--- config.mk ---
export PLATFORM = asap7
export DESIGN_NAME = pc_unit
export DESIGN_NICKNAME = d
export VERILOG_FILES = /design/src/rtl/pc_unit.sv
export SDC_FILE = /design/constraint.sdc
export NUM_CORES = 1
export LEC_CHECK = 0
export BUFFER_PORTS_ARGS = -buffer_cell BUFx4_ASAP7_75t_R
export CAP_MARGIN = 10
export CORE_ASPECT_RATIO = 0.6
export CORE_MARGIN = 1
export CORE_UTILIZATION = 45
export CORNER = BC
export DETAILED_ROUTE_END_ITERATION = 16
export PLACE_DENSITY = 0.8
export SLEW_MARGIN = 20
export SYNTH_ARGS = -nofsm -noshare
export SYNTH_HDL_FRONTEND = slang
export SYNTH_SLANG_ARGS = --single-unit
--- constraint.sdc ---
# times in ps, capacitances in fF
create_clock -name clk_i -period 257 [get_ports clk_i]
set_input_delay 12.85 -clock clk_i [delete_from_list [all_inputs] [get_ports clk_i]]
set_output_delay 12.85 -clock clk_i [all_outputs]
set_load 0.5 [all_outputs]
--- src/rtl/pc_unit.sv ---
// pc_unit: program counter with trap/redirect/return priority, alignment check
// and circular return-address stack. Rev 1.0
`default_nettype none

module pc_unit #(
  parameter int unsigned     XLEN         = 32,
  parameter logic [XLEN-1:0] RESET_VECTOR = 32'h0000_0000,
  parameter logic [XLEN-1:0] TRAP_VECTOR  = 32'h0000_0100,
  parameter int unsigned     INSTR_BYTES  = 4,
  parameter int unsigned     RAS_DEPTH    = 4
) (
  input  logic                         clk_i,
  input  logic                         rst_ni,
  input  logic                         enable_i,
  input  logic                         trap_i,
  input  logic                         redirect_i,
  input  logic [XLEN-1:0]              redirect_pc_i,
  input  logic                         call_i,
  input  logic                         ret_i,
  output logic [XLEN-1:0]              curr_pc_o,
  output logic [XLEN-1:0]              pc_plus_o,
  output logic                         misaligned_o,
  output logic                         ras_underflow_o,
  output logic [$clog2(RAS_DEPTH):0]   ras_count_o
);

  localparam int unsigned ALIGN_BITS = $clog2(INSTR_BYTES);
  localparam int unsigned PTR_W      = $clog2(RAS_DEPTH);
  localparam int unsigned CNT_W      = PTR_W + 1;
  localparam logic [CNT_W-1:0] RAS_FULL = CNT_W'(RAS_DEPTH);

  logic [XLEN-1:0]  pc_q, pc_d;
  logic             mis_q, mis_d;
  logic             uf_q, uf_d;
  logic [PTR_W-1:0] ptr_q, ptr_d;
  logic [CNT_W-1:0] cnt_q, cnt_d;
  logic [XLEN-1:0]  ras_q [RAS_DEPTH];
  logic             push;
  logic             target_misaligned;
  logic [PTR_W-1:0] ptr_dec;

  assign pc_plus_o = pc_q + XLEN'(INSTR_BYTES);
  assign ptr_dec   = ptr_q - PTR_W'(1);

  // With single-byte instructions every target is aligned.
  generate
    if (ALIGN_BITS == 0) begin : g_no_align
      assign target_misaligned = 1'b0;
    end else begin : g_align
      assign target_misaligned = |redirect_pc_i[ALIGN_BITS-1:0];
    end
  endgenerate

  always_comb begin
    pc_d  = pc_q;
    mis_d = 1'b0;
    uf_d  = 1'b0;
    ptr_d = ptr_q;
    cnt_d = cnt_q;
    push  = 1'b0;
    if (trap_i) begin
      pc_d = TRAP_VECTOR;
    end else if (!enable_i) begin
      pc_d = pc_q;
    end else if (redirect_i) begin
      if (target_misaligned) begin
        pc_d  = TRAP_VECTOR;
        mis_d = 1'b1;
      end else begin
        pc_d = redirect_pc_i;
        if (call_i) begin
          push  = 1'b1;
          ptr_d = ptr_q + PTR_W'(1);
          if (cnt_q != RAS_FULL) cnt_d = cnt_q + CNT_W'(1);
        end
      end
    end else if (ret_i) begin
      if (cnt_q != '0) begin
        pc_d  = ras_q[ptr_dec];
        ptr_d = ptr_dec;
        cnt_d = cnt_q - CNT_W'(1);
      end else begin
        pc_d = pc_plus_o;
        uf_d = 1'b1;
      end
    end else begin
      pc_d = pc_plus_o;
    end
  end

  always_ff @(posedge clk_i or negedge rst_ni) begin
    if (!rst_ni) begin
      pc_q  <= RESET_VECTOR;
      mis_q <= 1'b0;
      uf_q  <= 1'b0;
      ptr_q <= '0;
      cnt_q <= '0;
    end else begin
      pc_q  <= pc_d;
      mis_q <= mis_d;
      uf_q  <= uf_d;
      ptr_q <= ptr_d;
      cnt_q <= cnt_d;
    end
  end

  // Stack storage needs no reset; entries are only read when counted valid.
  always_ff @(posedge clk_i) begin
    if (push) ras_q[ptr_q] <= pc_plus_o;
  end

  assign curr_pc_o       = pc_q;
  assign misaligned_o    = mis_q;
  assign ras_underflow_o = uf_q;
  assign ras_count_o     = cnt_q;

endmodule

`default_nettype wire

==> impl_metrics.ini, run 1 <==
[clock_tree]
cts_buffers = 17
cts_tree = done
numClockSinks = 167
cts_htree_levels = 4
clock_latency_ps = 63
cts.clk_slew.worst_paths_ps = 12
clock_path_buffers = 2
ctsRootBufferMaster = BUFx8

[die]
core_area_um2 = 273
boundaryPins = 108
die_w_um = 23.5
die-area_um2 = 351
start_util_pct = 45.9
rows = 47
die_y_um = 14.9

[timing]
max_freq_mhz = 3380
worst_slack_ps = -39.1
rsz0062_at_grt = yes
fin_crit_sh_pct = 115
finalMaxSlewViolations = 0
finClkSkew_ps = 7.54
fin_crit_ps = 296
finalSetupViolations = 30
hold_viol_final = 0
fin_hold_ws_ps = 1.75
worst_slew_pin_slew_ps = 165
relSlewSlack_pct = 48.3

[synthesis]
syn-cell-area_um2 = 125
avgSynthCellArea_um2 = 0.131
netlist-cell-type-count = 30
ys_warn_count = 1
synth_top_area_share_pct = 29.8
synth-seq-cells = 167
yosysSeqAreaShare_pct = 41.6
yosys-top-cells-area = DFFHQNx1 (30%), DFFASRHQNx1 (12%), OA21x2 (11%)
synth_cells = 957
yosys.area.top_type = DFFHQNx1

[detailed_routing]
dr.pass1.iters = 4
drt_wl_total_um = 3130
vias = 9823
wl_per_cell_um = 2.45
wl_m4_um = 533
drt_iter0_markers = 234
m3WireLength_um = 1370
remaining_drc_errors = 0
drt-m2-wl_um = 1140
viasPerCell = 7.70
ant_nets = 0

[setup_path]
critical_path.slowest_cell = OR4x2
critical_path_class = register to output port
setup.worst_path.end_class = output port
cp_slowest_stage_delay_ps = 43
worstPathRequired_ps = 244
cp-start-kind = register
worstPathCellList = OR5x1, OR4x2, BUFx4f, OR3x1, XNOR2x2, BUFx4
cp_top_family = simple AND/OR/NAND/NOR gates
worst-path-buf-inv = 2
crit_arrival_ps = 283
critPathMaxFanout = 6

[layout]
multi_input_area_um2 = 63.7
nFillCells = 1295
post-route-util_pct = 56.9
register_area_um2 = 52.1
drive_gt1_share_pct = 45.2
syn_to_final_growth_pct = 23.8
fin_nets = 1207
n_antenna_cell = 0

[power_and_ir_drop]
p_leak_nw = 102
irDropWorstVdd_mv = 11.2
cellPowerDensity_nw_per_um2 = 30100

[global_route]
grt_pass1_vias = 8641
grt_pass1_wl_um = 4710
track_usage_pct = 10.7
grt_overflow = 0
grt_max_degree = 40

[outcome]
status = complete, but fails checks
violations = negative setup slack

[placed_design]
gp_congestion = 0.563
dp_hpwl_um = 2060
preCtsSetupSlack_ps = 6.33
port-buffer-count = 107

[run]
maxCapViolations = 0

[worst_hold_path]
min_path_type = input port to async pin
[metrics by stage]
stage | TNS (ps) | instance area, um^2 | std cells | power [mW]
after floorplan | -2.60 | 127 | 995 | 3.13
after global placement | 0 | 140 | 1170 | 3.40
after detailed placement | 0 | 140 | 1170 | 3.42
after CTS | -559 | 154 | 1264 | 4.65
after global routing | -767 | 155 | 1275 | 4.79
final | -634 | 155 | 1275 | 4.67
[worst register-to-register path, stage delays in order, from the launching register on]
cell	delay (ps)
DFFASRHQNx1	42
OR5x1	38
OR4x2	43
OR4x1	37
BUFx3	16
XNOR2x2	24
BUFx6f	14
BUFx6f	11
OA211x2	18
OA21x2	15
[flip-flops by register name (all words and copies together), names as in the netlist]
signal and cells:
ras_q 128, misaligned_o 1, ras_count_o 3, ras_underflow_o 1
curr_pc_o 32, ptr_q 2
[kinds of logic after synthesis]
group | count (synthesis) | synth area share [%]
compound gates | 324 | 27.5
simple gates | 271 | 19.4
flops | 167 | 41.6
buf+inv | 165 | 7.70
xor+xnor | 29 | 3.71
other cells | 1 | 0.0349
[routing by layer]
| metal | global-route usage [%] | part of all wire (%) |
|---|---|---|
| M7 | 0 | 0 |
| M6 | 0 | 0 |
| M5 | 2.45 | 2.6 |
| M4 | 3.98 | 17 |
| M3 | 19.1 | 44 |
| M2 | 26.8 | 36 |
[cell usage after synthesis]
library cell / n
NAND2x1: 143
OA21x2: 132
DFFHQNx1: 128
INVx1: 93
AO21x1: 79
BUFx2: 69
OA211x2: 61
DFFASRHQNx1: 39
OR2x2: 29
AO221x1: 27
XNOR2x2: 26
NOR2x1: 25
OAI21x1: 21
AND2x2: 20
OR3x1: 19
OR4x1: 14
AND4x1: 9
AND3x1: 6
XOR2x2: 3
BUFx6f: 2
NOR3x1: 2
OR5x1: 2
AND5x1: 1
AOI21x1: 1
AOI221x1: 1
AOI22x1: 1
BUFx12f: 1
NAND3x1: 1
OA22x2: 1
TIEHIx1: 1
[where the power goes]
group	switching, mW	internal (mW)	leakage (nW)
sequential	0.219	1.43	21.9
combinational	0.774	1.04	72.9
clock	0.505	0.693	7.12
total	1.50	3.17	102
[layout by cell type, fill, tap and decap left out, drive strengths merged, types with 14 or more instances in the layout]
cell type  count
AND2          20
AO21          79
AO221         27
BUF          244
DFFASRHQN     39
DFFHQN       128
INV          102
NAND2        143
NOR2          25
OA21         132
OA211         61
OAI21         21
OR2           29
OR3           19
OR4           14
TIEHI         39
XNOR2         26
[cell type report]
class	count	share of cell area, %
clock buffers	18	3.70
flip-flops and latches	167	33.6
inverters	93	2.62
tie cells	39	1.10
repair buffers	226	14.4
multi-input cells	624	41.1
well taps	94	1.77
clock inverters	14	1.69
[final timing paths]
check,slack (ps),end,cells after the start,from
max reg2reg,-20,curr_pc_o[30]$_DFFE_PN0P_,9,curr_pc_o[5]$_DFFE_PN0P_
min,2,curr_pc_o[1]$_DFFE_PN0P_,3,rst_ni
max in group asynchronous,208,curr_pc_o[3]$_DFFE_PN0P_,3,rst_ni
min in group clk_i,3,misaligned_o$_DFF_PN0_,4,redirect_pc_i[1]
max,-39,pc_plus_o[25],6,curr_pc_o[5]$_DFFE_PN0P_
min reg2reg,45,ras_q[0][7]$_DFFE_PP_,2,ras_q[0][7]$_DFFE_PP_
[timing repair]
item	CTS	global route
resized for setup	42	11
setup endpoints to repair	22	34
setup buffers	26	11
hold buffers	37	3
pin swaps	32	16
hold endpoints to repair	70	3
Note: power is estimated with default switching activity, not from simulation.
==> run 2: changes to the inputs <==
--- a/config.mk
+++ b/config.mk
@@ -13,6 +13,7 @@
 export CORNER = BC
 export DETAILED_ROUTE_END_ITERATION = 16
 export PLACE_DENSITY = 0.8
+export REMOVE_ABC_BUFFERS = 1
 export SLEW_MARGIN = 20
 export SYNTH_ARGS = -nofsm -noshare
 export SYNTH_HDL_FRONTEND = slang
==> impl_metrics.ini, run 2 (same netlist as run 1, synthesis figures left out) <==
[timing]
finalMaxSlewViolations = 0
hold_viol_final = 0
max_freq_mhz = 3390
worst_slew_pin_slew_ps = 137
rsz0062_at_grt = yes
fin_crit_ps = 295
fin_crit_sh_pct = 115
finalSetupViolations = 31
finClkSkew_ps = 8.53
worst_slack_ps = -38.3
relSlewSlack_pct = 57.2

[detailed_routing]
drt_iter0_markers = 338
ant_nets = 0
remaining_drc_errors = 0
viasPerCell = 7.80
wl_per_cell_um = 2.47
drt_wl_total_um = 3170
dr.pass1.iters = 4
vias = 9977

[die]
start_util_pct = 45.9
die_y_um = 14.9
rows = 47
die-area_um2 = 351
die_w_um = 23.5
core_area_um2 = 273
boundaryPins = 108

[global_route]
grt_max_degree = 52
track_usage_pct = 10.8
grt_pass1_vias = 8672
grt_pass1_wl_um = 4730
grt_overflow = 0

[setup_path]
regToRegEndpoint = curr_pc_o[13]$_DFFE_PN0P_
critical_path.slowest_cell = DFFASRHQNx1
cp_top_family = simple AND/OR/NAND/NOR gates
r2r_setup_slack_ps = -20
worst-path-buf-inv = 3
critical_path_class = register to output port
cpMostUsedCell = BUFx6f
reg2reg_depth = 11
worstPathCellList = OR5x1, OR4x1, BUFx6f, BUFx6f, NOR3x1, XNOR2x2, BUFx4
crit_arrival_ps = 282
r2r-start = curr_pc_o[5]$_DFFE_PN0P_
critPathMaxFanout = 7
worstPathRequired_ps = 244
cp-start-kind = register
setup.worst_path.end_class = output port
cp_slowest_stage_delay_ps = 43

[clock_tree]
clock_path_buffers = 2
cts_tree = done
cts_buffers = 17
clock_latency_ps = 63
cts.clk_slew.worst_paths_ps = 10
cts_htree_levels = 4
ctsRootBufferMaster = BUFx8
numClockSinks = 167

[layout]
largest_reg_flops = 128
regMostFlops = ras_q
drive_gt1_share_pct = 45.5
layout_commonest_cell = NAND2x1
nFillCells = 1319
syn_to_final_growth_pct = 24.1
fin_nets = 1211
final_cell_mix = NAND2x1 (143), OA21x2 (132), DFFHQNx1 (128)
n_antenna_cell = 0

[power_and_ir_drop]
finalPower_mw = 4.69
comb_power_share_pct = 38.7
seqPwrFrac_pct = 35.4
cellPowerDensity_nw_per_um2 = 30200
irDropWorstVdd_mv = 12.5
p_leak_nw = 103
power.internal_mw = 3.27
power_switching_mw = 1.42
switching_share_pct = 30.2
clkPwrFrac_pct = 25.9

[placed_design]
gp_congestion = 0.573
preCtsSetupSlack_ps = 5.02
port-buffer-count = 107
dp_hpwl_um = 2030

[outcome]
status = complete, but fails checks
violations = negative setup slack

[worst_hold_path]
min_path_type = input port to async pin

[run]
maxCapViolations = 0
-- run 2: through the flow --
step / setup TNS [ps] / instances / utilization, % / hold slack (ps) / instance area, um^2
after floorplan: -45454 / 923 / - / -4.05 / 121
after global placement: 0 / 1160 / 50.9 / 28.0 / 139
after detailed placement: 0 / 1160 / 50.9 / 28.1 / 139
after CTS: -551 / 1258 / 56.0 / 0.225 / 153
after global routing: -750 / 1279 / 57.0 / 1.91 / 155
final: -592 / 1279 / 57.0 / 2.39 / 155
-- run 2: final cells by class --
class / instances / area [um^2] / area share, %
Multi-Input combinational cell: 624 / 63.9 / 41.1
Sequential cell: 167 / 52.1 / 33.5
Timing Repair Buffer: 230 / 23.5 / 15.1
Clock buffer: 29 / 7.22 / 4.64
Inverter: 93 / 4.07 / 2.62
Tap cell: 94 / 2.74 / 1.76
Tie cell: 39 / 1.71 / 1.10
Clock inverter: 3 / 0.262 / 0.169
-- run 2: metal layers --
| metal | wire (um) | part of all wire (%) | vias to the layer above | GRT usage, % |
|---|---|---|---|---|
| M7 | 2 | 0.063 | - | 0.0964 |
| M6 | 0 | 0 | 2 | 0 |
| M5 | 79 | 2.5 | 4 | 2.60 |
| M4 | 508 | 16 | 118 | 4.19 |
| M3 | 1400 | 44 | 941 | 19.3 |
| M2 | 1180 | 37 | 5280 | 26.8 |
| M1 | - | - | 3632 | - |
-- run 2: power groups by stage --
| stage | logic, mW | clock network (mW) | registers, mW |
|---|---|---|---|
| CTS | 1.78 | 1.22 | 1.66 |
| finish | 1.82 | 1.21 | 1.66 |
| floorplan | 1.18 | 0 | 1.70 |
| global placement | 1.70 | 0 | 1.68 |
| global route | 1.89 | 1.25 | 1.67 |
| detailed placement | 1.71 | 0 | 1.68 |
-- run 2: what timing repair did --
| item | in CTS | in global routing |
|---|---|---|
| endpoints found under the hold margin | 69 | 3 |
| pin swaps | 34 | 29 |
| setup endpoints to repair | 22 | 36 |
| hold buffers | 40 | 4 |
| setup buffers | 26 | 20 |
| gates resized for setup | 44 | 30 |
| cloned | 0 | 0 |
-- run 2: worst register-to-register path: cells and delay by family (launching register included) --
kind            cells  stage delay [ps]
simple gates        2               73
compound gates      3               63
xor+xnor            1               22
buf+inv             5               72
flops               1               43
-- run 2: worst max path at each step --
| stage | from | endpoint | depth (start not counted) |
|---|---|---|---|
| 3_3_place_gp | curr_pc_o[4]$_DFFE_PN0P_ | pc_plus_o[24] | 7 |
| 6_report | curr_pc_o[5]$_DFFE_PN0P_ | pc_plus_o[21] | 7 |
| 2_1_floorplan | ptr_q[0]$_DFFE_PN0P_ | ras_q[2][0]$_DFFE_PP_ | 4 |
| 3_5_place_dp | curr_pc_o[4]$_DFFE_PN0P_ | pc_plus_o[24] | 7 |
| 4_1_cts | curr_pc_o[5]$_DFFE_PN0P_ | pc_plus_o[22] | 7 |
| 5_1_grt | curr_pc_o[2]$_DFFE_PN0P_ | pc_plus_o[22] | 7 |
